$ cat src/rtl/moving_average_pkg.sv
// Shared sizing helpers for the moving-average block: running-sum width,
// fill-counter width and the round-half-up offset.
package moving_average_pkg;

    // Wide enough to hold the exact sum of 2**log2_depth samples.
    function automatic int sum_width(input int data_w, input int log2_depth);
        return data_w + log2_depth;
    endfunction

    function automatic int fill_width(input int log2_depth);
        return log2_depth + 1;
    endfunction

    function automatic int round_offset(input int log2_depth);
        return (log2_depth == 0) ? 0 : (1 << (log2_depth - 1));
    endfunction

endpackage

$ cat src/rtl/moving_average_ring.sv
// Ring buffer of the last DEPTH samples. Exposes the entry about to be
// overwritten so the caller can retire it from its running sum in the same cycle.
module moving_average_ring
    import moving_average_pkg::*;
#(
    parameter int DATA_W     = 8,
    parameter int LOG2_DEPTH = 2
) (
    input  logic                     clk,
    input  logic                     rst,
    input  logic                     clear,
    input  logic                     wr_en,
    input  logic signed [DATA_W-1:0] wr_data,
    output logic signed [DATA_W-1:0] oldest
);
    localparam int DEPTH = 1 << LOG2_DEPTH;
    localparam int PTR_W = (LOG2_DEPTH > 0) ? LOG2_DEPTH : 1;

    logic [PTR_W-1:0]         wr_ptr_reg;
    logic [PTR_W-1:0]         wr_ptr_next;
    logic signed [DATA_W-1:0] slot_bus [DEPTH];

    // Entries are plain registers: every slot must read zero after reset/clear,
    // and the oldest entry is needed combinationally.
    genvar gi;
    generate
        for (gi = 0; gi < DEPTH; gi++) begin : g_slot
            logic signed [DATA_W-1:0] slot_reg;

            always_ff @(posedge clk or posedge rst) begin
                if (rst) begin
                    slot_reg <= '0;
                end else if (clear) begin
                    slot_reg <= '0;
                end else if (wr_en && (wr_ptr_reg == PTR_W'(gi))) begin
                    slot_reg <= wr_data;
                end
            end

            assign slot_bus[gi] = slot_reg;
        end
    endgenerate

    always_comb begin
        wr_ptr_next = wr_ptr_reg + PTR_W'(1);
        if (wr_ptr_reg == PTR_W'(DEPTH - 1)) begin
            wr_ptr_next = '0;
        end
    end

    always_ff @(posedge clk or posedge rst) begin
        if (rst) begin
            wr_ptr_reg <= '0;
        end else if (clear) begin
            wr_ptr_reg <= '0;
        end else if (wr_en) begin
            wr_ptr_reg <= wr_ptr_next;
        end
    end

    assign oldest = slot_bus[wr_ptr_reg];

endmodule

$ cat src/rtl/moving_average_n.sv
// Windowed moving average over the last 2**LOG2_DEPTH signed samples, 1-cycle latency.
// Define MOVING_AVERAGE_N_ROUND_EN for round-half-up instead of floor.
module moving_average_n
    import moving_average_pkg::*;
#(
    parameter int DATA_W     = 8,
    parameter int LOG2_DEPTH = 2
) (
    input  logic                     system1000,
    input  logic                     system1000_rst,
    input  logic                     clear,
    input  logic                     in_valid,
    input  logic signed [DATA_W-1:0] in_data,
    output logic                     out_valid,
    output logic signed [DATA_W-1:0] out_data,
    output logic [LOG2_DEPTH:0]      fill,
    output logic                     primed
);
    localparam int DEPTH  = 1 << LOG2_DEPTH;
    localparam int SUM_W  = sum_width(DATA_W, LOG2_DEPTH);
    localparam int FILL_W = fill_width(LOG2_DEPTH);

    logic                     accept;
    logic signed [DATA_W-1:0] oldest;
    logic signed [SUM_W-1:0]  sum_reg;
    logic signed [SUM_W-1:0]  sum_next;
    logic signed [SUM_W-1:0]  sum_adj;
    logic signed [SUM_W-1:0]  shifted;
    logic signed [DATA_W-1:0] avg;
    logic [FILL_W-1:0]        fill_reg;
    logic                     out_valid_reg;
    logic signed [DATA_W-1:0] out_data_reg;

    // Clear has priority: a sample arriving with clear is dropped.
    assign accept = in_valid && !clear;

    moving_average_ring #(
        .DATA_W     (DATA_W),
        .LOG2_DEPTH (LOG2_DEPTH)
    ) u_ring (
        .clk     (system1000),
        .rst     (system1000_rst),
        .clear   (clear),
        .wr_en   (accept),
        .wr_data (in_data),
        .oldest  (oldest)
    );

    // The window sum always fits SUM_W, so modular intermediate wrap is harmless;
    // the rounding offset also stays below the positive limit.
    always_comb begin
        sum_next = sum_reg + SUM_W'(in_data) - SUM_W'(oldest);
`ifdef MOVING_AVERAGE_N_ROUND_EN
        sum_adj  = sum_next + SUM_W'(round_offset(LOG2_DEPTH));
`else
        sum_adj  = sum_next;
`endif
        shifted  = sum_adj >>> LOG2_DEPTH;
        avg      = shifted[DATA_W-1:0];
    end

    always_ff @(posedge system1000 or posedge system1000_rst) begin
        if (system1000_rst) begin
            sum_reg       <= '0;
            fill_reg      <= '0;
            out_valid_reg <= 1'b0;
            out_data_reg  <= '0;
        end else begin
            out_valid_reg <= accept;
            if (clear) begin
                sum_reg  <= '0;
                fill_reg <= '0;
            end else if (accept) begin
                sum_reg      <= sum_next;
                out_data_reg <= avg;
                if (fill_reg != FILL_W'(DEPTH)) begin
                    fill_reg <= fill_reg + FILL_W'(1);
                end
            end
        end
    end

    assign out_valid = out_valid_reg;
    assign out_data  = out_data_reg;
    assign fill      = fill_reg;
    assign primed    = (fill_reg == FILL_W'(DEPTH));

endmodule

$ cat config.mk
export PLATFORM = ihp-sg13g2
export DESIGN_NAME = moving_average_n
export DESIGN_NICKNAME = d
export VERILOG_FILES = /design/src/rtl/moving_average_pkg.sv /design/src/rtl/moving_average_ring.sv /design/src/rtl/moving_average_n.sv
export SDC_FILE = /design/constraint.sdc
export NUM_CORES = 1
export LEC_CHECK = 0
export ABC_AREA = 0
export ABC_CLOCK_PERIOD_IN_PS = 5200
export BUFFER_PORTS_ARGS = -buffer_cell sg13g2_buf_1
export CAP_MARGIN = 30
export CORE_ASPECT_RATIO = 2
export CORE_MARGIN = 35
export CORE_UTILIZATION = 40
export CTS_CLUSTER_DIAMETER = 50
export CTS_CLUSTER_SIZE = 6
export DETAILED_ROUTE_END_ITERATION = 7
export GPL_ROUTABILITY_DRIVEN = 1
export PLACE_DENSITY = 0.53
export REMOVE_ABC_BUFFERS = 1
export SETUP_SLACK_MARGIN = 0.05
export SLEW_MARGIN = 5
export SYNTH_ARGS = -nofsm -noshare
export SYNTH_HDL_FRONTEND = slang
export SYNTH_SLANG_ARGS = --single-unit
$ cat constraint.sdc
create_clock -name system1000 -period 5.2 [get_ports system1000]
set_input_delay 1.04 -clock system1000 [delete_from_list [all_inputs] [get_ports system1000]]
set_output_delay 1.04 -clock system1000 [all_outputs]
set_load 0.01 [all_outputs]
* Yosys cells after proc, flatten, opt, wreduce, memory -nomap -nowiden
Index checks and enable logic that the tools add are counted.
Word-level totals: output and inout bits 13, register bits after elaboration 56, bits of input ports 12, logic and storage cells 55
Operators by class: equal/unequal tests 5, multiplexer cells 19, bitwise logic cells 2, reduce and logical (&&, ||, !) cells 15, add/subtract/negate cells 4, magnitude comparators 1
Operators with widths (number):
- two-way mux 8 bit | 10
- two-way mux 10 bit | 2
- binary-select mux 8 bit (select 2 bit) | 1
- nonzero test 2 bit | 6
- adder 10 x 8 -> 10 bit | 1
- subtractor 10 x 8 -> 10 bit | 1
- two-way mux 3 bit | 3
- two-way mux 2 bit | 3
- logical AND 1 bit | 5
- == test 2 bit, second input constant | 2
- AND reduction 2 bit | 2
- adder 3 x 1 -> 3 bit, second input constant | 1
- == test 3 bit, second input constant | 1
- greater-or-equal comparator 3 bit, second input constant | 1
- inequality test 3 bit, second input constant | 1
- inverter 2 -> 3 bit | 1
- adder 2 x 1 -> 2 bit, second input constant | 1
- == test 2 x 1 -> 1 bit, second input constant | 1
- logical NOT 2 bit | 1
- logical NOT 1 bit | 1
- inverter 1 bit | 1

* Longest topological paths before layout
Gate-level depths: netlist of run 1.
word-level depth 7, depth in mapped cells 12

* By module
A second synthesis of run 1 with hierarchy kept.
Unflattened totals: cells, all modules 407, area, all modules 6575.2 um2
By module, submodules not included:
- moving_average_n | cells each 262, sequential area each 1077.8 um2, area an instance 3403.6 um2, times used 1
- moving_average_ring | cells each 145, sequential area each 1665.6 um2, area an instance 3171.6 um2, times used 1

* Least setup slack after synthesis of run 1
Ideal clock, no wire load.
path kind input -> register, start point input port in_data[3], end point register sum_reg[9], data arrival time 2.379 ns, data required time 5.080 ns, path buffers 2, setup time 0.120 ns, cell stages on the path 11, slack 2.701 ns, cell sequence buf_1 xor2_1 xnor2_1 nor3_1 nor3_1 a221oi_1 buf_8 a21oi_2 or4_1 nand4_1 and4_1
Between the ends: cells in the longest elaborated chain, start to end 4
RTL lines:
- from (decl) | line moving_average_n.sv:13 | input logic signed [DATA_W-1:0] in_data,
- adder 10 x 8 -> 10 bit | line moving_average_n.sv:52 | sum_next = sum_reg + SUM_W'(in_data) - SUM_W'(oldest);
- subtractor 10 x 8 -> 10 bit | line moving_average_n.sv:52
- two-way mux 10 bit | line moving_average_n.sv:73 | end else if (accept) begin
- two-way mux 10 bit | line moving_average_n.sv:70 | if (clear) begin
- to (signal assigned) | line moving_average_n.sv:74 | sum_reg <= sum_next;
- to (decl) | line moving_average_n.sv:25 | logic signed [SUM_W-1:0] sum_reg;
No other way between the ends. The select of a mux whose other input is x is not followed. A chain may end at the register's enable or synchronous reset.

* Final worst setup path of run 1
start point input port in_data[1], end point register sum_reg[9]
The elaborated chain is that of the path after synthesis.

==> reports/summary.json, run 1 <==
{
  "run_status": "finished, final reports clean",
  "clock-root-buffer": "sg13g2_buf_8",
  "yosys.area.top_type_share_pct": 42.6,
  "cts_setup_buffers": 0,
  "routed_via_count_divided_by_cell_count": 6.81,
  "yosysSeqAreaShare_pct": 42.6,
  "postSynthAreaPerCell_um2": 16.1,
  "ant_nets": 0,
  "power.density_mw_per_mm2": 206,
  "nWellTaps": 0,
  "sum_neg_setup_slack_ns": 0,
  "worst_setup_path_start_kind": "input pin",
  "core-area_mm2": 0.0155,
  "drv_fanout": 0,
  "ys_top_cells_by_count": "56 x sg13g2_dfrbpq_1, 48 x sg13g2_nand2_1, 43 x sg13g2_nor2_1",
  "tritoncts_num_sinks": 56,
  "worst_pin_slew_ns": 0.722,
  "place.gp.congestion": 0.484,
  "timing.final.setup_violations": 0,
  "fmax_mhz": 348,
  "via_count": 2934,
  "grt_antenna_before_repair": 0,
  "critPathMaxFanout": 8,
  "rsz0062_at_grt": "no",
  "post-route-drc-count": 0,
  "cts-buffers-inserted": 9,
  "wl_per_cell_um": 28.8,
  "netlist.top_cell.by_area": "sg13g2_dfrbpq_1",
  "place_area_mm2": 0.00654,
  "placement_row_count": 46,
  "postCtsHoldBufs": 0,
  "drt_pre_antenna_iters": 4,
  "finish.instance_area_mm2": 0.00675,
  "criticalPathCategory": "input pin to flip-flop",
  "cap_violations": 0,
  "final.min_clock_period_ns": 2.88,
  "max_slew_vio_count": 0,
  "syn-instance-count": 400,
  "synth_area_mm2": 0.00644,
  "cts_tree": "built",
  "crit_path_end_kind": "flip-flop",
  "cts-root-to-sink-buffers": 2,
  "ios": 25,
  "min_path_type": "flip-flop to flip-flop",
  "largest_register_ff_count": 32,
  "global_route.usage.total_pct": 4.39,
  "relSlewSlack_pct": 71.2,
  "cts.reportedPaths.clkPinSlew_ns": 0.03,
  "yosysMostFrequentCell": "sg13g2_dfrbpq_1",
  "clock-skew-final_ns": 0.00195,
  "synth_ff_type": "sg13g2_dfrbpq_1",
  "grt_pass1_vias": 2891,
  "max-vdd-ir-drop_uv": 3930,
  "drt-total-wl_um": 12400,
  "port_buffers": 24,
  "required_time_of_the_worst_setup_path_ns": 5.27,
  "report.final.hold_viol_count": 0,
  "synth-seq-cells": 56,
  "clk_latency_ns": 0.18,
  "antenna_cells": 0,
  "initial_util_pct": 41.5,
  "htree_num_levels": 3,
  "detail_route.iter0.violations": 178,
  "die_w_um": 160,
  "top_cells_by_area_synth": "sg13g2_dfrbpq_1 43%, sg13g2_mux2_1 7.6%, sg13g2_nand2_1 5.4%, sg13g2_nor2_1 4.8%, sg13g2_mux4_1 4.7%",
  "flow.area_growth_from_synthesis_pct": 4.88,
  "post_route_cells_drive_above_1_share_pct": 3.25,
  "hpwl_um": 10000,
  "grt_pass1_wl_um": 19700,
  "synth_cell_type_count": 31,
  "final_nets": 445,
  "fp.dieArea_mm2": 0.0398,
  "timing.critical_path.arrival_ns": 2.94,
  "p_leak_nw": 573,
  "synthesis.yosys.warnings": 1,
  "fp.dieH_um": 249,
  "timing.final.crit_share_pct": 55.3,
  "ctsResizeCount": 0,
  "gr-total-overflow": 0,
  "grt_start_max_net_pins": 9
}
metal layers:
| metal | global-route usage (%) | wire [µm] | vias to the layer above |
|---|---|---|---|
| Metal5 | 0 | 19 | - |
| Metal4 | 0 | 381 | 3 |
| Metal3 | 5.89 | 4750 | 74 |
| Metal2 | 12.5 | 7260 | 1349 |
| Metal1 | - | - | 1508 |
path summary, 6_finish.rpt:
kind,startpoint,to,slack [ns],depth (start not counted)
max in group asynchronous,system1000_rst,u_ring.g_slot[3].slot_reg[2],3.25,5
worst min-delay path,out_data[5],out_data[5],0.28,2
worst min register to register,out_data[5],out_data[5],0.28,2
worst max register to register,u_ring.wr_ptr_reg[1],sum_reg[9],2.36,11
worst max-delay path,in_data[1],sum_reg[9],2.32,11
min in group asynchronous,system1000_rst,u_ring.g_slot[3].slot_reg[7],1.13,2
cell families (layout without fill, tap and decap cells):
family	after synthesis	count (layout)	share of synthesized area (%)
AOI/OAI and AO/OA	73	73	11.5
muxes	35	35	12.3
buffers and inverters	46	77	5.47
DFF	56	56	42.6
and+or+nand+nor	162	162	21.8
xor gates and xnor gates	28	28	6.31
area by class of cell:
type                    count  area, µm²
fillers                   959       8770
multi-input cells         298       3340
flip-flops and latches     56       2740
repair buffers             46        334
clock buffers               9        212
inverters                  22        120
per-stage QoR:
step	total power (W)	hold WS (ns)	setup WS, ns	cells	util, %
floorplan	0.00105	0.271	2.32	376	-
global placement	0.00116	0.270	2.21	422	42.1
detailed placement	0.00117	0.275	2.14	422	42.1
CTS	0.00140	0.284	2.35	431	43.5
global route	0.00147	0.297	2.10	431	43.5
finish	0.00139	0.278	2.32	431	43.5
cells in the final DEF, fill, tap and decap left out, drive strengths merged:
cell type,n
a21o,6
a21oi,28
a221oi,6
a22oi,4
and2,2
and3,1
and4,4
buf,55
dfrbpq,56
inv,22
mux2,27
mux4,8
nand2,48
nand2b,4
nand3,11
nand4,13
nor2,43
nor2b,10
nor3,13
nor4,3
o21ai,29
or2,4
or3,3
or4,3
xnor2,18
xor2,10
report_power, final:
group,switching (W),internal (W)
clock,0.000102,0.000127
combinational,0.000257,0.000181
sequential,0.0000380,0.000683
critical path, cell delays in order:
cell	delay [ns]
sg13g2_buf_1	0.07
sg13g2_xor2_1	0.11
sg13g2_xnor2_1	0.12
sg13g2_o21ai_1	0.21
sg13g2_nand3_1	0.15
sg13g2_a221oi_1	0.33
sg13g2_buf_1	0.27
sg13g2_a221oi_1	0.15
sg13g2_nor4_1	0.28
sg13g2_a22oi_1	0.10
sg13g2_and4_1	0.11
Note: power is estimated with default switching activity, not from simulation.
==> inputs of run 2 (changes only) <==
--- a/config.mk
+++ b/config.mk
@@ -5,8 +5,8 @@
 export SDC_FILE = /design/constraint.sdc
 export NUM_CORES = 1
 export LEC_CHECK = 0
-export ABC_AREA = 0
-export ABC_CLOCK_PERIOD_IN_PS = 5200
+export ABC_AREA = 1
+export ABC_CLOCK_PERIOD_IN_PS = 2800
 export BUFFER_PORTS_ARGS = -buffer_cell sg13g2_buf_1
 export CAP_MARGIN = 30
 export CORE_ASPECT_RATIO = 2
@@ -16,7 +16,7 @@
 export CTS_CLUSTER_SIZE = 6
 export DETAILED_ROUTE_END_ITERATION = 7
 export GPL_ROUTABILITY_DRIVEN = 1
-export PLACE_DENSITY = 0.53
+export PLACE_DENSITY = 0.54
 export REMOVE_ABC_BUFFERS = 1
 export SETUP_SLACK_MARGIN = 0.05
 export SLEW_MARGIN = 5
==> constraint.sdc (replaced) <==
create_clock -name system1000 -period 2.8 [get_ports system1000]
set_input_delay 0.56 -clock system1000 [delete_from_list [all_inputs] [get_ports system1000]]
set_output_delay 0.56 -clock system1000 [all_outputs]
set_load 0.01 [all_outputs]
==> run 2 against run 1 <==
- sequential power up 100%
- via count shrank 22%
- utilization up 1.5 points
- count of clock-buffer cells in the layout unchanged
- design area is 13% lower
- global-route usage decreased by 0.41 points
- synthesized cell count is 14% lower
- die area decreased by 9.8%
- flip-flop and latch count unchanged
- largest power group unchanged
==> reports/summary.json, run 2 <==
{
  "yosysSeqAreaShare": {"value": 50.2, "unit": "%", "change": "was 42.6%"},
  "ant_nets": {"value": 0, "change": "unchanged"},
  "postSynthAreaPerCell": {"value": 15.9, "unit": "µm²", "change": "was 16.1 µm²"},
  "core-area": {"value": 0.0131, "unit": "mm²", "change": "was 0.0155 mm²"},
  "worst_setup_path_start_kind": {"value": "flip-flop", "change": "was input pin"},
  "timing.final.setup_violations": {"value": 0, "change": "unchanged"},
  "combinationalPowerShare": {"value": 32.5, "unit": "%", "change": "was 31.5%"},
  "worst_pin_slew": {"value": 0.310, "unit": "ns", "change": "was 0.722 ns"},
  "detailroute.wirelength.metal3": {"value": 3950, "unit": "µm", "change": "was 4750 µm"},
  "rsz0062_at_grt": {"value": "no", "change": "unchanged"},
  "grt_pass1_vias": {"value": 2396, "change": "was 2891"},
  "wl_metal4": {"value": 94, "unit": "µm", "change": "was 381 µm"},
  "required_time_of_the_worst_setup_path": {"value": 2.86, "unit": "ns", "change": "was 5.27 ns"},
  "post_route_cells_drive_above_1_share": {"value": 9.04, "unit": "%", "change": "was 3.25%"},
  "post-route-drc-count": {"value": 0, "change": "unchanged"},
  "worst_r2r_endpoint": {"value": "sum_reg[9]", "change": "unchanged"},
  "reg2reg_depth": {"value": 24, "change": "was 11"},
  "critPathMaxFanout": {"value": 8, "change": "unchanged"},
  "cap_violations": {"value": 0, "change": "unchanged"},
  "grt_start_max_net_pins": {"value": 9, "change": "unchanged"},
  "register_area": {"value": 0.00274, "unit": "mm²", "change": "unchanged"},
  "p_leak": {"value": 472, "unit": "nW", "change": "was 573 nW"},
  "cpPeakStageDelay": {"value": 0.25, "unit": "ns", "change": "was 0.33 ns"},
  "drt_pre_antenna_iters": {"value": 4, "change": "unchanged"},
  "synth_area": {"value": 0.00546, "unit": "mm²", "change": "was 0.00644 mm²"},
  "reg2reg_setup_slack": {"value": 0.62, "unit": "ns", "change": "was 2.36 ns"},
  "nWellTaps": {"value": 0, "change": "unchanged"},
  "criticalPathCategory": {"value": "flip-flop to flip-flop", "change": "was input pin to flip-flop"},
  "crit_path_end_kind": {"value": "flip-flop", "change": "unchanged"},
  "clk_latency": {"value": 0.18, "unit": "ns", "change": "about the same"},
  "htree_num_levels": {"value": 3, "change": "unchanged"},
  "min_path_type": {"value": "flip-flop to flip-flop", "change": "unchanged"},
  "synthesis.yosys.warnings": {"value": 1, "change": "unchanged"},
  "power.internal": {"value": 0.00195, "unit": "W", "change": "was 0.000991 W"},
  "finish.instance_area": {"value": 0.00590, "unit": "mm²", "change": "was 0.00675 mm²"},
  "place.gp.congestion": {"value": 0.498, "change": "was 0.484"},
  "synth_ff_type": {"value": "sg13g2_dfrbpq_1", "change": "unchanged"},
  "hold-worst-slack": {"value": 0.298, "unit": "ns", "change": "was 0.278 ns"},
  "via_count": {"value": 2303, "change": "was 2934"},
  "top_cells_by_area_synth": {"value": "sg13g2_dfrbpq_1 50%, sg13g2_mux2_1 7.6%, sg13g2_o21ai_1 6.8%, sg13g2_nand2_1 6.4%, sg13g2_inv_1 4.9%", "change": "was sg13g2_dfrbpq_1 43%, sg13g2_mux2_1 7.6%, sg13g2_nand2_1 5.4%, sg13g2_nor2_1 4.8%, sg13g2_mux4_1 4.7%"},
  "clock-root-buffer": {"value": "sg13g2_buf_8", "change": "unchanged"},
  "netlist.top_cell.by_area": {"value": "sg13g2_dfrbpq_1", "change": "unchanged"},
  "fp.dieH": {"value": 235, "unit": "µm", "change": "was 249 µm"},
  "cts_tree": {"value": "built", "change": "unchanged"},
  "worstPathBufferInverterCount": {"value": 1, "change": "was 2"},
  "cts-root-to-sink-buffers": {"value": 2, "change": "unchanged"},
  "gr-total-overflow": {"value": 0, "change": "unchanged"},
  "timing.critical_path.slowest_stage_cell": {"value": "sg13g2_dfrbpq_1", "change": "was sg13g2_a221oi_1"},
  "tritoncts_num_sinks": {"value": 56, "change": "unchanged"},
  "whs_path_depth": {"value": 2, "change": "unchanged"},
  "run_status": {"value": "finished, final reports clean", "change": "unchanged"},
  "drv_fanout": {"value": 0, "change": "unchanged"},
  "timing.final.crit_share_pct": 77.9,
  "max-vdd-ir-drop": {"value": 4150, "unit": "µV", "change": "was 3930 µV"},
  "routed_via_count_divided_by_cell_count": {"value": 5.95, "change": "was 6.81"},
  "path_delay_family": {"value": "simple AND/OR/NAND/NOR gates", "change": "was compound AO/OA/AOI/OAI gates"},
  "layout_commonest_cell": {"value": "sg13g2_dfrbpq_1", "change": "unchanged"},
  "antenna_cells": {"value": 0, "change": "unchanged"},
  "critical_path.cell_chain": {"value": "nor2_2 -> buf_1 -> nand2_2 -> o21ai_1 -> nor2_2 -> xnor2_1 -> xnor2_1 -> nand2_2 -> nand2_2 -> o21ai_1 -> nand2_1 -> nand2_2 -> nand2_2 -> nand2_2 -> nand2_2 -> nand2_2 -> nand2_2 -> nand2_2 -> nand2_2 -> nand2_2 -> nand2_2 -> nand3_1 -> nand3_1 -> nand2_1", "change": "was buf_1 -> xor2_1 -> xnor2_1 -> o21ai_1 -> nand3_1 -> a221oi_1 -> buf_1 -> a221oi_1 -> nor4_1 -> a22oi_1 -> and4_1"},
  "multi_input_gate_area_in_the_final_layout": {"value": 0.00236, "unit": "mm²", "change": "was 0.00334 mm²"},
  "global_route.usage.total": {"value": 3.99, "unit": "%", "change": "was 4.39%"},
  "power.density": {"value": 469, "unit": "mW/mm²", "change": "was 206 mW/mm²"},
  "cts-buffers-inserted": {"value": 9, "change": "unchanged"},
  "origin_of_the_worst_min_delay_path": {"value": "out_data[6]", "change": "was out_data[5]"},
  "yosys.area.top_type_share": {"value": 50.2, "unit": "%", "change": "was 42.6%"},
  "detail_route.iter0.violations": {"value": 94, "change": "was 178"},
  "cts_setup_buffers": {"value": 0, "change": "unchanged"},
  "ctsResizeCount": {"value": 0, "change": "unchanged"},
  "share_clk_of_total_power": {"value": 15.4, "unit": "%", "change": "was 16.6%"},
  "p_sw_share": {"value": 29.5, "unit": "%", "change": "was 28.6%"},
  "report.final.hold_viol_count": {"value": 0, "change": "unchanged"},
  "ios": {"value": 25, "change": "unchanged"},
  "wl_per_cell": {"value": 25.9, "unit": "µm", "change": "was 28.8 µm"},
  "grt_pass1_wl": {"value": 15800, "unit": "µm", "change": "was 19700 µm"},
  "synth_cell_type_count": {"value": 21, "change": "was 31"},
  "timing.rr.start": {"value": "u_ring.wr_ptr_reg[1]", "change": "unchanged"},
  "cts.reportedPaths.clkPinSlew": {"value": 0.03, "unit": "ns", "change": "about the same"},
  "flow.area_growth_from_synthesis": {"value": 7.90, "unit": "%", "change": "was 4.88%"},
  "timing.critical_path.arrival": {"value": 2.24, "unit": "ns", "change": "was 2.94 ns"},
  "relSlewSlack": {"value": 87.6, "unit": "%", "change": "was 71.2%"},
  "fp.dieArea": {"value": 0.0359, "unit": "mm²", "change": "was 0.0398 mm²"},
  "postCtsHoldBufs": {"value": 0, "change": "unchanged"},
  "fmax_mhz": 458,
  "commonest_cells_after_routing_fill_and_taps_aside": {"value": "56 x sg13g2_dfrbpq_1, 49 x sg13g2_inv_1, 48 x sg13g2_nand2_1, 41 x sg13g2_o21ai_1, 39 x sg13g2_buf_1", "change": "was 56 x sg13g2_dfrbpq_1, 48 x sg13g2_nand2_1, 46 x sg13g2_buf_1, 43 x sg13g2_nor2_1, 29 x sg13g2_o21ai_1"},
  "grt_antenna_before_repair": {"value": 0, "change": "unchanged"},
  "min_delay_worst_endpoint": {"value": "out_data[6]", "change": "was out_data[5]"},
  "largest_register_ff_count": {"value": 32, "change": "unchanged"},
  "sum_neg_setup_slack": {"value": 0, "unit": "ns", "change": "unchanged"},
  "ys_top_cells_by_count": {"value": "56 x sg13g2_dfrbpq_1, 49 x sg13g2_inv_1, 48 x sg13g2_nand2_1", "change": "was 56 x sg13g2_dfrbpq_1, 48 x sg13g2_nand2_1, 43 x sg13g2_nor2_1"},
  "die_w": {"value": 153, "unit": "µm", "change": "was 160 µm"},
  "most_prevalent_standard_cell_on_the_critical_path": "sg13g2_nand2_2",
  "filler_cell_count": {"value": 824, "change": "was 959"},
  "drt-total-wl": {"value": 10000, "unit": "µm", "change": "was 12400 µm"},
  "final_nets": {"value": 401, "change": "was 445"},
  "place_area": {"value": 0.00568, "unit": "mm²", "change": "was 0.00654 mm²"},
  "placement_row_count": {"value": 42, "change": "was 46"},
  "synth-seq-cells": {"value": 56, "change": "unchanged"},
  "yosysMostFrequentCell": {"value": "sg13g2_dfrbpq_1", "change": "unchanged"},
  "hpwl": {"value": 7970, "unit": "µm", "change": "was 10000 µm"},
  "syn-instance-count": {"value": 343, "change": "was 400"},
  "power_switching": {"value": 0.000815, "unit": "W", "change": "was 0.000397 W"},
  "max_slew_vio_count": {"value": 0, "change": "unchanged"},
  "metal2Wirelength": {"value": 5980, "unit": "µm", "change": "was 7260 µm"},
  "seq_power_share": {"value": 52.0, "unit": "%", "change": "was 51.9%"},
  "clock-skew-final": {"value": 0.00255, "unit": "ns", "change": "was 0.00195 ns"},
  "finish.utilization": {"value": 45.0, "unit": "%", "change": "was 43.5%"},
  "port_buffers": {"value": 24, "change": "unchanged"},
  "initial_util": {"value": 41.7, "unit": "%", "change": "was 41.5%"},
  "final.min_clock_period_ns": 2.18
}
-- run 2: worst max path at each step --
| stage | from | to | cells after the start |
|---|---|---|---|
| floorplan | in_data[2] | out_data[7] | 21 |
| global placement | in_data[1] | sum_reg[9] | 23 |
| detailed placement | in_data[1] | sum_reg[9] | 23 |
| CTS | u_ring.wr_ptr_reg[1] | sum_reg[9] | 24 |
| global route | u_ring.wr_ptr_reg[1] | sum_reg[9] | 24 |
| finish | u_ring.wr_ptr_reg[1] | sum_reg[9] | 24 |
-- run 2: kinds of logic after synthesis --
| logic type | count (synthesis) | share of synthesized area (%) |
|---|---|---|
| simple gates | 117 | 17.8 |
| compound gates | 69 | 12.1 |
| buf+inv | 57 | 6.64 |
| flops | 56 | 50.2 |
| mux | 23 | 7.64 |
| xor+xnor | 21 | 5.58 |
-- run 2: cell type report --
type / instances / area share, %
flip-flops and latches: 56 / 46.5
multi-input cells: 230 / 40.0
repair buffers: 41 / 5.11
inverters: 51 / 4.77
clock buffers: 9 / 3.60
-- run 2: routing by layer --
metal | vias to the layer above | GRT usage, % | part of all wire (%)
Metal1 | 1246 | - | -
Metal2 | 1034 | 11.2 | 60
Metal3 | 23 | 5.36 | 39
Metal4 | 0 | 0 | 0.94
Metal5 | - | 0 | 0
-- run 2: power by group through the flow --
stage / logic [W] / clock network, W / registers (W)
3_3_place_gp: 0.000895 / 0 / 0.00145
6_report: 0.000900 / 0.000427 / 0.00144
3_5_place_dp: 0.000904 / 0 / 0.00145
5_1_grt: 0.00101 / 0.000465 / 0.00146
4_1_cts: 0.000909 / 0.000438 / 0.00144
2_1_floorplan: 0.000689 / 0 / 0.00145
-- run 2: per-stage QoR --
stage / setup WS, ns / power, W / cells
3_5_place_dp: 0.619 / 0.00235 / 378
2_1_floorplan: 0.894 / 0.00213 / 337
3_3_place_gp: 0.687 / 0.00234 / 378
6_report: 0.619 / 0.00276 / 387
4_1_cts: 0.616 / 0.00279 / 387
5_1_grt: 0.388 / 0.00293 / 387
-- run 2: worst min-delay path, cell delays in order (launching register included) --
cell and delay [ns]:
sg13g2_dfrbpq_1 0.17, sg13g2_inv_1 0.03, sg13g2_o21ai_1 0.06
